## src/rtl/logic_arbiter_if.sv

```systemverilog
// Bundle of request/response signals between requesters and the shared logic unit.
// The arbiter uses the slave modport; requesters and the response consumer use the master modport.
interface logic_arbiter_if #(
    parameter int NUM_REQ = 4,
    parameter int DATA_W  = 32
);
    localparam int ID_W = (NUM_REQ > 1) ? $clog2(NUM_REQ) : 1;

    // Handshakes: a transfer happens on a rising edge where valid and ready are both 1.
    // req_valid may rise/fall freely before grant; req_ready never depends on resp_ready.
    logic [NUM_REQ-1:0]        req_valid;
    logic [NUM_REQ-1:0]        req_ready;
    logic [NUM_REQ*DATA_W-1:0] req_A;
    logic [NUM_REQ*DATA_W-1:0] req_B;
    logic [NUM_REQ*2-1:0]      req_op;
    logic                      resp_valid;
    logic                      resp_ready;
    logic [DATA_W-1:0]         resp_res;
    logic [ID_W-1:0]           resp_id;
    logic                      busy;
    logic [1:0]                state_dbg;

    modport master (
        output req_valid, req_A, req_B, req_op, resp_ready,
        input  req_ready, resp_valid, resp_res, resp_id, busy, state_dbg
    );

    modport slave (
        input  req_valid, req_A, req_B, req_op, resp_ready,
        output req_ready, resp_valid, resp_res, resp_id, busy, state_dbg
    );
endinterface

```

## src/rtl/logic_arbiter.sv

```systemverilog
// Round-robin arbiter sharing one AND/OR/XOR unit between NUM_REQ requesters,
// with a registered issue stage and a single id-tagged response channel.
module logic_arbiter #(
    parameter int NUM_REQ = 4,
    parameter int DATA_W  = 32
) (
    input logic clk,
    input logic rst,
    logic_arbiter_if.slave bus
);
    localparam int ID_W = (NUM_REQ > 1) ? $clog2(NUM_REQ) : 1;

    typedef enum logic [1:0] {
        IDLE = 2'd0,
        EXEC = 2'd1,
        RESP = 2'd2
    } state_t;

    state_t            state_q;
    state_t            state_d;
    logic [ID_W-1:0]   ptr_q;
    logic [DATA_W-1:0] a_q;
    logic [DATA_W-1:0] b_q;
    logic [1:0]        op_q;
    logic [ID_W-1:0]   id_q;
    logic [DATA_W-1:0] res_q;
    logic [ID_W-1:0]   rid_q;

    logic              grant_any;
    logic [ID_W-1:0]   grant_id;
    logic [DATA_W-1:0] sel_a;
    logic [DATA_W-1:0] sel_b;
    logic [1:0]        sel_op;
    logic [DATA_W-1:0] unit_res;
    logic              accept;
    logic              resp_take;

    // Round-robin search starting at ptr; wrap is explicit for non-power-of-two NUM_REQ.
    always_comb begin
        grant_any = 1'b0;
        grant_id  = '0;
        for (int k = 0; k < NUM_REQ; k++) begin
            int idx;
            idx = int'(ptr_q) + k;
            if (idx >= NUM_REQ) idx = idx - NUM_REQ;
            if (!grant_any && bus.req_valid[idx]) begin
                grant_any = 1'b1;
                grant_id  = ID_W'(idx);
            end
        end
    end

    always_comb begin
        sel_a  = '0;
        sel_b  = '0;
        sel_op = '0;
        for (int i = 0; i < NUM_REQ; i++) begin
            if (grant_id == ID_W'(i)) begin
                sel_a  = bus.req_A[i*DATA_W +: DATA_W];
                sel_b  = bus.req_B[i*DATA_W +: DATA_W];
                sel_op = bus.req_op[i*2 +: 2];
            end
        end
    end

    always_comb begin
        unit_res = '0;
        case (op_q)
            2'b00:   unit_res = a_q & b_q;
            2'b01:   unit_res = a_q | b_q;
            2'b10:   unit_res = a_q ^ b_q;
            default: unit_res = '0;
        endcase
    end

    assign accept    = (state_q == IDLE) && grant_any && !rst;
    assign resp_take = (state_q == RESP) && bus.resp_ready;

    // FSM state register
    always_ff @(posedge clk) begin
        if (rst) state_q <= IDLE;
        else     state_q <= state_d;
    end

    // FSM next-state logic
    always_comb begin
        state_d = state_q;
        case (state_q)
            IDLE:    if (grant_any) state_d = EXEC;
            EXEC:    state_d = RESP;
            RESP:    if (bus.resp_ready) state_d = IDLE;
            default: state_d = IDLE;
        endcase
    end

    // FSM outputs; req_ready is suppressed during reset even though state is IDLE.
    always_comb begin
        bus.req_ready = '0;
        if (accept) begin
            for (int i = 0; i < NUM_REQ; i++) begin
                bus.req_ready[i] = (grant_id == ID_W'(i));
            end
        end
        bus.resp_valid = (state_q == RESP);
        bus.busy       = (state_q != IDLE);
        bus.state_dbg  = state_q;
    end

    // Issue stage and response registers; reset drops any in-flight op.
    always_ff @(posedge clk) begin
        if (rst) begin
            ptr_q <= '0;
            a_q   <= '0;
            b_q   <= '0;
            op_q  <= '0;
            id_q  <= '0;
            res_q <= '0;
            rid_q <= '0;
        end else begin
            if (accept) begin
                a_q  <= sel_a;
                b_q  <= sel_b;
                op_q <= sel_op;
                id_q <= grant_id;
            end
            if (state_q == EXEC) begin
                res_q <= unit_res;
                rid_q <= id_q;
            end
            if (resp_take) begin
                if (rid_q == ID_W'(NUM_REQ - 1)) ptr_q <= '0;
                else                             ptr_q <= rid_q + ID_W'(1);
            end
        end
    end

    assign bus.resp_res = res_q;
    assign bus.resp_id  = rid_q;
endmodule
```

## src/flat_wrapper.sv

```systemverilog
// flat-port wrapper written by rule: the top's interface ports become plain ports
module logic_arbiter_flat 
#(
    parameter int NUM_REQ = 4,
    parameter int DATA_W  = 32
)
  (clk, rst, bus_req_valid, bus_req_A, bus_req_B, bus_req_op, bus_resp_ready, bus_req_ready, bus_resp_valid, bus_resp_res, bus_resp_id, bus_busy, bus_state_dbg);
  logic_arbiter_if #(.NUM_REQ(NUM_REQ), .DATA_W(DATA_W)) bus_i ();
  input logic clk;
  input logic rst;
  input wire logic [$bits(bus_i.req_valid)-1:0] bus_req_valid;
  input wire logic [$bits(bus_i.req_A)-1:0] bus_req_A;
  input wire logic [$bits(bus_i.req_B)-1:0] bus_req_B;
  input wire logic [$bits(bus_i.req_op)-1:0] bus_req_op;
  input wire logic [$bits(bus_i.resp_ready)-1:0] bus_resp_ready;
  output wire logic [$bits(bus_i.req_ready)-1:0] bus_req_ready;
  output wire logic [$bits(bus_i.resp_valid)-1:0] bus_resp_valid;
  output wire logic [$bits(bus_i.resp_res)-1:0] bus_resp_res;
  output wire logic [$bits(bus_i.resp_id)-1:0] bus_resp_id;
  output wire logic [$bits(bus_i.busy)-1:0] bus_busy;
  output wire logic [$bits(bus_i.state_dbg)-1:0] bus_state_dbg;
  assign bus_i.req_valid = bus_req_valid;
  assign bus_i.req_A = bus_req_A;
  assign bus_i.req_B = bus_req_B;
  assign bus_i.req_op = bus_req_op;
  assign bus_i.resp_ready = bus_resp_ready;
  assign bus_req_ready = bus_i.req_ready;
  assign bus_resp_valid = bus_i.resp_valid;
  assign bus_resp_res = bus_i.resp_res;
  assign bus_resp_id = bus_i.resp_id;
  assign bus_busy = bus_i.busy;
  assign bus_state_dbg = bus_i.state_dbg;
  logic_arbiter #(.NUM_REQ(NUM_REQ), .DATA_W(DATA_W)) u_core (.clk(clk), .rst(rst), .bus(bus_i));
endmodule
```

## config.mk

```make
export PLATFORM = asap7
export DESIGN_NAME = logic_arbiter_flat
export DESIGN_NICKNAME = d
export VERILOG_FILES = /design/src/rtl/logic_arbiter_if.sv /design/src/rtl/logic_arbiter.sv /design/src/flat_wrapper.sv
export SDC_FILE = /design/constraint.sdc
export NUM_CORES = 1
export LEC_CHECK = 0
export ABC_AREA = 1
export BUFFER_PORTS_ARGS = -buffer_cell BUFx2_ASAP7_75t_R
export CAP_MARGIN = 20
export CORE_ASPECT_RATIO = 1.4
export CORE_MARGIN = 2
export CORE_UTILIZATION = 30
export CORNER = BC
export DETAILED_ROUTE_END_ITERATION = 10
export SLEW_MARGIN = 10
export SYNTH_ARGS = -nofsm -noshare
export SYNTH_HDL_FRONTEND = slang
export SYNTH_SLANG_ARGS = --single-unit
```

## constraint.sdc

```tcl
# times in ps, capacitances in fF
create_clock -name clk -period 530 [get_ports clk]
set_input_delay 53 -clock clk [delete_from_list [all_inputs] [get_ports clk]]
set_output_delay 53 -clock clk [all_outputs]
set_load 1 [all_outputs]
```

## asap7_excerpts/config.mk

```make
# Excerpt of asap7/config.mk
# A value set with ?= is a default, which the design's own settings replace.
export DONT_USE_CELLS          = *x1p*_ASAP7* *xp*_ASAP7*
export DONT_USE_CELLS          += SDF* ICG*
export PLACE_DENSITY ?= 0.60
export MIN_ROUTING_LAYER       ?= M2
export MIN_CLK_ROUTING_LAYER   ?= M4
export MAX_ROUTING_LAYER       ?= M7
```

## asap7_excerpts/tech.lef

```lef
# Excerpt of asap7/lef/asap7_tech_1x_201209.lef
LAYER M2
  TYPE ROUTING ;
  DIRECTION HORIZONTAL ;
  WIDTH 0.018 ;
  PITCH 0.045 0.036 ;
END M2
LAYER M3
  TYPE ROUTING ;
  DIRECTION VERTICAL ;
  PITCH 0.036 ;
  WIDTH 0.018 ;
END M3
LAYER M4
  TYPE ROUTING ;
  DIRECTION HORIZONTAL ;
  PITCH 0.048 ;
  WIDTH 0.024 ;
END M4
LAYER M5
  TYPE ROUTING ;
  DIRECTION VERTICAL ;
  PITCH 0.048 ;
  WIDTH 0.024 ;
END M5
LAYER M6
  TYPE ROUTING ;
  DIRECTION HORIZONTAL ;
  PITCH 0.064 ;
  WIDTH 0.032 ;
END M6
LAYER M7
  TYPE ROUTING ;
  DIRECTION VERTICAL ;
  PITCH 0.064 ;
  WIDTH 0.032 ;
  TYPE ROUTING ;
  DIRECTION VERTICAL ;
END M7
# Excerpt of asap7/lef/asap7sc7p5t_28_R_1x_220121a.lef
SITE asap7sc7p5t
  CLASS CORE ;
  SIZE 0.054 BY 0.270 ;
END asap7sc7p5t
```

## asap7_excerpts/setRC.tcl

```tcl
# Excerpt of asap7/setRC.tcl
# Resistance in kohm and capacitance in fF, per um of wire. Final timing uses extracted values instead.
set_layer_rc -layer M2 -resistance 4.62311E-02 -capacitance 1.84542E-01
set_layer_rc -layer M3 -resistance 3.63251E-02 -capacitance 1.53955E-01
set_layer_rc -layer M4 -resistance 2.03083E-02 -capacitance 1.89434E-01
set_layer_rc -layer M5 -resistance 1.93005E-02 -capacitance 1.71593E-01
set_layer_rc -layer M6 -resistance 1.18619E-02 -capacitance 1.76146E-01
set_layer_rc -layer M7 -resistance 1.25311E-02 -capacitance 1.47030E-01
set_wire_rc -signal -resistance 3.23151E-02 -capacitance 1.73323E-01
set_wire_rc -clock -resistance 5.13971E-02 -capacitance 1.44549E-01
```

## asap7_excerpts/cells.lib

```liberty
/* Parts of the Liberty data used for synthesis and timing (excerpt, values as in the source). It
   holds, for a selection of cell families, the type with the most total area after synthesis. It
   also covers part of the worst setup path after synthesis. Delay tables are given for some arcs of
   that path. All files have the units and conditions of the first. Everything else is left out. */
/* asap7/lib/NLDM/asap7sc7p5t_AO_RVT_FF_nldm_211120.lib.gz */
library (asap7sc7p5t_AO_RVT_FF_nldm_211120) {
  delay_model : table_lookup;
  capacitive_load_unit (1,ff);
  leakage_power_unit : "1pW";
  time_unit : "1ps";
  voltage_unit : "1V";
  input_threshold_pct_fall : 50;
  input_threshold_pct_rise : 50;
  nom_temperature : 0;
  nom_voltage : 0.77;
  output_threshold_pct_fall : 50;
  output_threshold_pct_rise : 50;
  slew_lower_threshold_pct_fall : 10;
  slew_lower_threshold_pct_rise : 10;
  slew_upper_threshold_pct_fall : 90;
  slew_upper_threshold_pct_rise : 90;
  operating_conditions (PVT_0P77V_0C) {
    process : 1;
    temperature : 0;
    voltage : 0.77;
  }
  cell (AO21x1_ASAP7_75t_R) {
    area : 0.08748;
    leakage_power () {
      value : 82.0151;
    }
    pin (Y) {
      direction : output;
      function : "(A1 * A2) + (B)";
    }
    pin (A1) {
      direction : input;
      capacitance : 0.620008;
    }
    pin (A2) {
      direction : input;
      capacitance : 0.634173;
    }
    pin (B) {
      direction : input;
      capacitance : 0.634463;
    }
  }
}
/* asap7/lib/NLDM/asap7sc7p5t_OA_RVT_FF_nldm_211120.lib.gz */
library (asap7sc7p5t_OA_RVT_FF_nldm_211120) {
  lu_table_template (delay_template_7x7_x1) {
    variable_1 : input_net_transition;
    variable_2 : total_output_net_capacitance;
  }
  cell (OA211x2_ASAP7_75t_R) {
    area : 0.11664;
    pin (Y) {
      direction : output;
      function : "(A1 * B * C) + (A2 * B * C)";
      timing () {
        related_pin : "A1";
        timing_sense : positive_unate;
        timing_type : combinational;
        cell_rise (delay_template_7x7_x1) {
          index_1 ("5, 10, 20, 40, 80, 160, 320");
          index_2 ("1.44, 2.88, 5.76, 11.52, 23.04, 46.08, 92.16");
          values ( \
            "19.359, 22.2435, 27.0076, 35.3296, 50.8627, 81.2559, 141.809", \
            "20.7787, 23.5675, 28.3545, 36.6793, 52.2151, 82.6145, 143.169", \
            "23.5121, 26.3686, 31.1376, 39.4683, 55.003, 85.4034, 145.958", \
            "28.0014, 30.8976, 35.7234, 44.0786, 59.5893, 89.9978, 150.557", \
            "33.9644, 36.8678, 41.6748, 50.0743, 65.5818, 96.2303, 156.845", \
            "41.4382, 44.5349, 49.4355, 57.8493, 73.4317, 103.985, 165.014", \
            "50.4811, 53.9209, 59.2136, 67.7377, 83.2293, 113.633, 174.25" \
          );
        }
      }
    }
    pin (A1) {
      direction : input;
      capacitance : 0.541166;
    }
    pin (A2) {
      direction : input;
      capacitance : 0.570419;
    }
    pin (B) {
      direction : input;
      capacitance : 0.437017;
    }
    pin (C) {
      direction : input;
      capacitance : 0.447261;
    }
  }
  cell (OAI21x1_ASAP7_75t_R) {
    area : 0.11664;
    leakage_power () {
      value : 91.5746;
    }
    pin (Y) {
      direction : output;
      function : "(!A1 * !A2) + (!B)";
    }
    pin (A1) {
      direction : input;
      capacitance : 1.23921;
    }
    pin (A2) {
      direction : input;
      capacitance : 1.07892;
    }
    pin (B) {
      direction : input;
      capacitance : 1.37889;
    }
  }
}
/* asap7/lib/NLDM/asap7sc7p5t_SIMPLE_RVT_FF_nldm_211120.lib.gz */
library (asap7sc7p5t_SIMPLE_RVT_FF_nldm_250407) {
  lu_table_template (delay_template_7x7) {
    variable_1 : input_net_transition;
    variable_2 : total_output_net_capacitance;
  }
  cell (AND2x2_ASAP7_75t_R) {
    area : 0.08748;
    pin (Y) {
      direction : output;
      function : "(A * B)";
      timing () {
        related_pin : "A";
        timing_sense : positive_unate;
        timing_type : combinational;
        cell_rise (delay_template_7x7) {
          index_1 ("5, 10, 20, 40, 80, 160, 320");
          index_2 ("1.44, 2.88, 5.76, 11.52, 23.04, 46.08, 92.16");
          values ( \
            "14.6598, 17.17, 21.5001, 29.4075, 44.7369, 75.1888, 135.979", \
            "15.6383, 18.1461, 22.4705, 30.3905, 45.7243, 76.1816, 136.974", \
            "17.3846, 19.9057, 24.2429, 32.1739, 47.51, 77.9639, 138.773", \
            "19.8962, 22.4671, 26.8813, 34.9042, 50.2666, 80.7151, 141.524", \
            "23.2849, 25.939, 30.4172, 38.4643, 53.8928, 84.4278, 145.21", \
            "27.1954, 30.0272, 34.6335, 42.7842, 58.2199, 88.7112, 149.591", \
            "30.6448, 33.8535, 38.8418, 47.1981, 62.8445, 93.355, 154.276" \
          );
        }
      }
    }
    pin (A) {
      direction : input;
      capacitance : 0.565527;
    }
    pin (B) {
      direction : input;
      capacitance : 0.577011;
    }
  }
  cell (NAND3x1_ASAP7_75t_R) {
    area : 0.16038;
    cell_leakage_power : 109.163;
    leakage_power () {
      value : 109.163;
    }
    pin (Y) {
      direction : output;
      function : "(!A) + (!B) + (!C)";
    }
    pin (A) {
      direction : input;
      capacitance : 1.42068;
    }
    pin (B) {
      direction : input;
      capacitance : 1.38196;
    }
    pin (C) {
      direction : input;
      capacitance : 1.33341;
    }
  }
  cell (NOR2x1_ASAP7_75t_R) {
    area : 0.08748;
    cell_leakage_power : 45.8729;
    leakage_power () {
      value : 45.8729;
    }
    pin (Y) {
      direction : output;
      function : "(!A * !B)";
    }
    pin (A) {
      direction : input;
      capacitance : 1.08944;
    }
    pin (B) {
      direction : input;
      capacitance : 1.10419;
    }
  }
}
/* asap7/lib/NLDM/asap7sc7p5t_SEQ_RVT_FF_nldm_220123.lib */
library (asap7sc7p5t_SEQ_RVT_FF_nldm_220123) {
  cell (DFFHQNx1_ASAP7_75t_R) {
    area : 0.2916;
    leakage_power () {
      value : 150.698;
    }
    pin (QN) {
      direction : output;
      function : "IQN";
    }
    pin (CLK) {
      direction : input;
      capacitance : 0.52201;
    }
    pin (D) {
      direction : input;
      capacitance : 0.62135;
    }
    ff (IQN,IQNN) {
      clocked_on : "CLK";
      next_state : "!D";
    }
  }
}
```

-- Yosys cells after proc, flatten, opt, wreduce, memory -nomap -nowiden
Cells that the tools add are included.
- flip-flop bits (word level): 106
- bits in latches: 0
- memory bits (writable): 0
- bits in read-only memories: 0
- output and inout bits: 42
- memories: 0
- add/sub/neg operators: 8
- multipliers: 0
- divide/modulo/power cells: 0
- order comparisons: 8
- eq/ne operators: 10
- shift-type cells: 0
- multiplexer cells: 42
- bitwise gates (word level): 3
- reduce and logical (&&, ||, !) cells: 15
- operators by type and width (kind ; count):
    $mux 32 ; 12
    $lt 32x4->1 const B ; 4
    $ge 32x4->1 const B ; 3
    $pmux 32 s3 ; 1
    $sub 32x4->32 const B ; 3
    $and 32x32->32 ; 1
    $or 32x32->32 ; 1
    $xor 32x32->32 ; 1
    $mux 2 ; 11
    $mux 1 ; 12
    $eq 2x2->1 const B ; 5
    $bmux 1 s2 ; 4
    $add 2x2->3 const B ; 2
    $eq 2x1->1 const B ; 3
    $logic_and 1x1->1 ; 6
    $logic_not 2->1 ; 3
    $pmux 2 s3 ; 1
    $logic_not 1->1 ; 4
    $mux 4 ; 1
    $sub 2x3->4 const B ; 1
    $add 2x1->3 const B ; 1
    $ge 2x3->1 const B ; 1
    $add 2x1->2 const B ; 1
    $ne 2x1->1 const B ; 1
    other kinds (3) ; 3

-- Depth between registers and ports, before layout
- depth in word-level cells: 20
- depth in mapped cells: 16
- mapped depth without buffers: 12

-- Worst setup path after synthesis
Ideal clock, no wire load.
- kind: reg-to-output
- start point: register u_core.ptr_q[0]
- end point: output bus_req_ready[1]
- arrival time: 228.5 ps
- data required time: 477.0 ps
- path slack: 248.5 ps
- stages on the path, launching flop included: 11
- cells stage by stage: DFFHQNx1 BUFx6f BUFx6f AND2x2 NOR2x1 NAND2x1 OA211x2 BUFx2 BUFx2 BUFx2 AND3x1
- word-level cells in the longest chain between the ends: 18
- elaborated cells between the ends (all ways): 45
- classes of those cells: add/sub (7); order compare (4); eq/ne (1); mux (25); reduce/logical (8)
- RTL lines (element ; line ; text):
    from (decl) ; logic_arbiter.sv:21 ; logic [ID_W-1:0] ptr_q;
    from (signal assigned) ; logic_arbiter.sv:132 ; else ptr_q <= rid_q + ID_W'(1);
    parallel branches: the longest is 17 deep, another holds $sub 32x4->32 ; n/a ;
    $mux 4 * ; logic_arbiter.sv:99 ; if (accept) begin
    to (decl) ; flat_wrapper.sv:16 ; output wire logic [$bits(bus_i.req_ready)-1:0] bus_req_ready;
Every way passes the cells marked *. The select of a mux whose other input is x is not followed.

-- Worst setup path in the final report
- start point: register u_core.ptr_q[0]
- end point: output bus_req_ready[2]
The elaborated chain is that of the path after synthesis.

-- Use of the excerpt's cells after synthesis
- instances and area (cell type ; count ; area (um^2)):
    NAND3x1 ; 264 ; 42.340
    DFFHQNx1 ; 106 ; 30.910
    OAI21x1 ; 73 ; 8.515
    NOR2x1 ; 83 ; 7.261
    AO21x1 ; 64 ; 5.599
    AND2x2 ; 4 ; 0.350
    OA211x2 ; 3 ; 0.350
    types not in the excerpt (20) ; 593 ; 52.007
    total ; 1190 ; 147.331

-- Cell delays on the worst setup path before layout
Ideal clock, no wire load.
- kind: reg-to-output
- clock arrival at the launching flip-flop: 0.0 ps
- arcs (cell type ; arc ; edges ; input slew (ps) ; output load (fF) ; cell delay (ps)):
    DFFHQNx1 ; CLK to QN ; rise to rise ; 0.0 ; 1.33 ; 35.1
    BUFx6f ; A to Y ; rise to rise ; 16.7 ; 8.11 ; 17.3
    BUFx6f ; A to Y ; rise to rise ; 11.7 ; 10.60 ; 17.3
    AND2x2 ; A to Y ; rise to rise ; 14.0 ; 2.29 ; 17.8
    NOR2x1 ; A to Y ; rise to fall ; 11.0 ; 1.05 ; 9.5
    NAND2x1 ; A to Y ; fall to rise ; 10.5 ; 1.91 ; 12.9
    OA211x2 ; A1 to Y ; rise to rise ; 17.0 ; 0.58 ; 21.0
    BUFx2 ; A to Y ; rise to rise ; 7.6 ; 3.01 ; 16.1
    BUFx2 ; A to Y ; rise to rise ; 12.1 ; 10.14 ; 27.2
    BUFx2 ; A to Y ; rise to rise ; 32.8 ; 10.06 ; 31.8
    AND3x1 ; B to Y ; rise to rise ; 32.9 ; 1.00 ; 22.4
- arrival time: 228.5 ps
- data required time: 477.0 ps
- path slack: 248.5 ps

==> flow_metrics.env <==
export IMPL_dpl_instance_area_um2=170
export IMPL_cp_required_ps=477
export IMPL_synthSimpleGateAreaFrac=0.518
export IMPL_hold_viol=0
export IMPL_combPwrFrac=0.541
export IMPL_clock_latency_ps=44
export IMPL_hpwlAfterDp_mm=3.26
export IMPL_setup_viol=0
export IMPL_hold_class="primary input to flop"
export IMPL_ir_worst_vdd_v=0.00188
export IMPL_ys_flop_type="DFFHQNx1"
export IMPL_switching_share=0.427
export IMPL_synthMostInstantiatedCell="NAND2x1"
export IMPL_wl_m4_um=440
export IMPL_htree_levels=3
export IMPL_vias=10800
export IMPL_final_setup_tns_ps=0
export IMPL_start_util=0.305
export IMPL_synthXorXnorAreaFrac=0.0381
export IMPL_finalCriticalPeriod_ps=423
export IMPL_synth_cell_types=27
export IMPL_avgSynthCellArea_um2=0.124
export IMPL_leakagePower_nw=110
export IMPL_worstPathMaxFanout=29
export IMPL_drive_above_1_share=0.309
export IMPL_place_port_buffers=312
export IMPL_syn_inst=1190
export IMPL_final_cells=1654
export IMPL_final_max_slew_viol_count=0
export IMPL_antenna_cells=0
export IMPL_synth_top_area_frac=0.287
export IMPL_viasPerCell=6.52
export IMPL_synth_compound_area_frac=0.132
export IMPL_clock_sinks=106
export IMPL_synth_largest_area_cell="NAND3x1"
export IMPL_synthesis_area_um2=147
export IMPL_cts_buffers=9
export IMPL_drt_antenna_violating_nets=0
export IMPL_wl_mm=4.07
export IMPL_routedWlPerCell_um=2.46
export IMPL_die_area_um2=687
export IMPL_ctsResizeCount=0
export IMPL_synth_comb_area_leader="simple AND/OR/NAND/NOR gates"
export IMPL_cts_setup_buffers=0
export IMPL_core_um2=483
export IMPL_dp_cells=1640
export IMPL_synthTopCellsByArea="NAND3x1 (29%), DFFHQNx1 (21%), NAND2x1 (17%)"
export IMPL_num_fill_cells=2372
export IMPL_cts_tree="built"
export IMPL_track_usage=0.0696
export IMPL_p_clk_frac=0.166
export IMPL_path_class="flop to output port"
export IMPL_syn_num_nets=1461
export IMPL_p_sw_w=0.000621
export IMPL_synth_seq_area_share=0.210
export IMPL_initialDrtViolationCount=212
export IMPL_async_flop_share=0
export IMPL_ctsRootBufferMaster="BUFx8"
export IMPL_clk_pin_slew_ps=16
export IMPL_drt_pass1_iterations=5
export IMPL_grt_pass1_vias=10400
export IMPL_syn2layout_area_growth_pct=17.4
export IMPL_setup_worst_path_end_class="output port"
export IMPL_yosysWarnings=1
export IMPL_seq_power_share=0.293
export IMPL_clockBufferDepth=2
export IMPL_gr_total_overflow=0
export IMPL_globalplace_congestion=0.573
export IMPL_wl_m3_mm=1.89
export IMPL_period_share=0.799
export IMPL_ys_ff_latch=106
export IMPL_die_x_um=22.7
export IMPL_io_pins=313
export IMPL_fin_area_um2=173
export IMPL_row_count=96
export IMPL_worstSetupStartpointType="flop"
export IMPL_powerDensity_nw_per_um2=8400
export IMPL_cp_arrival_ps=370
export IMPL_fmax_mhz=2360
export IMPL_skew_ps=2.94
export IMPL_synth_common_cells="NAND2x1 (290), NAND3x1 (264), INVx1 (117)"
export IMPL_drt_m2_wl_mm=1.48
export IMPL_final_net_count=1730
export IMPL_p_int_w=0.000831
export IMPL_max_slew_margin_rel=0.273
export IMPL_tightest_slew_ps=233
export IMPL_grt_max_degree=39
export IMPL_grt_pass1_wl_mm=5.97
export IMPL_die_h_um=30.2
export IMPL_drc=0
export IMPL_maxCapViolCount=0
export IMPL_grt_setup_unrepaired="no"
export IMPL_yosys_area_share_adder=0
export IMPL_hold_buffers=0
export IMPL_status="complete, no violations"
==> sequential cells by signal (all words and copies together), names as in the netlist <==
name / flops
u_core.bus.resp_res: 32
u_core.b_q: 32
u_core.a_q: 32
u_core.bus.state_dbg: 2
u_core.op_q: 2
u_core.ptr_q: 2
u_core.bus.resp_id: 2
u_core.id_q: 2
==> layout make-up <==
cell class	instances	area [µm²]	area share
Inverter	118	5.19	0.0300
Timing Repair Buffer	353	27.0	0.156
Tap cell	192	5.60	0.0324
Clock inverter	2	0.190	0.00110
Multi-Input combinational cell	871	102	0.587
Clock buffer	12	2.52	0.0146
Sequential cell	106	30.9	0.179
==> cells by family after synthesis <==
logic type             after synthesis
AND/OR/NAND/NOR                    650
flip-flops                         106
AO/OA/AOI/OAI                      186
XOR/XNOR                            35
buffers and inverters              213
==> per-stage QoR <==
step / power, W / utilization / setup WS (ps) / hold WS (ps)
after floorplan: 0.00111 / - / 249 / 42.4
after global placement: 0.00122 / 0.353 / 153 / 43.4
after detailed placement: 0.00123 / 0.353 / 147 / 43.9
after CTS: 0.00146 / 0.358 / 104 / 28.8
after global routing: 0.00151 / 0.358 / 91.8 / 29.9
final: 0.00145 / 0.358 / 107 / 33.2
==> power by group through the flow <==
stage / sequential [W] / combinational [W] / clock (W)
6_report: 0.000425 / 0.000786 / 0.000241
5_1_grt: 0.000429 / 0.000823 / 0.000254
4_1_cts: 0.000426 / 0.000791 / 0.000245
3_5_place_dp: 0.000437 / 0.000789 / 0
3_3_place_gp: 0.000436 / 0.000785 / 0
2_1_floorplan: 0.000427 / 0.000688 / 0
==> routing by layer <==
| layer | track usage | vias up | share of wire |
|---|---|---|---|
| M7 | 0 | - | 0 |
| M6 | 0 | 0 | 0 |
| M5 | 0.0312 | 4 | 0.065 |
| M4 | 0.0337 | 179 | 0.11 |
| M3 | 0.137 | 525 | 0.46 |
| M2 | 0.139 | 5718 | 0.36 |
| M1 | - | 4360 | - |
==> worst paths after layout <==
check	slack [ps]	startpoint	to	cells past startpoint
setup / recovery	107	u_core.ptr_q[0]	bus_req_ready[2]	10
hold / removal	33	rst	u_core.a_q[8]	3
setup reg to reg	138	u_core.ptr_q[0]	u_core.a_q[21]	13
hold reg to reg	44	u_core.id_q[1]	u_core.id_q[1]	2
==> cells in the final DEF (no fill, tap or decap), drive strengths merged <==
master	instances
AND2	4
OAI21	73
AO211	1
NAND3	264
AO21	64
OA211	3
INV	120
XOR2	33
NOR3	2
OR3	1
NAND2	291
AOI21	6
NOR2	83
XNOR2	2
DFFHQN	106
AND3	5
AO22	2
BUF	365
OA21	37
==> critical path, stage by stage (launching register included) <==
cell	delay [ps]
DFFHQNx1	89
INVx3	27
NAND2x1	19
NAND2x1	13
NAND2x1	15
NAND2x1	13
NOR2x1	17
NAND2x1	12
NAND2x2	59
AND3x1	34
BUFx2	15
No activity file was read; power rests on OpenSTA's default activity.
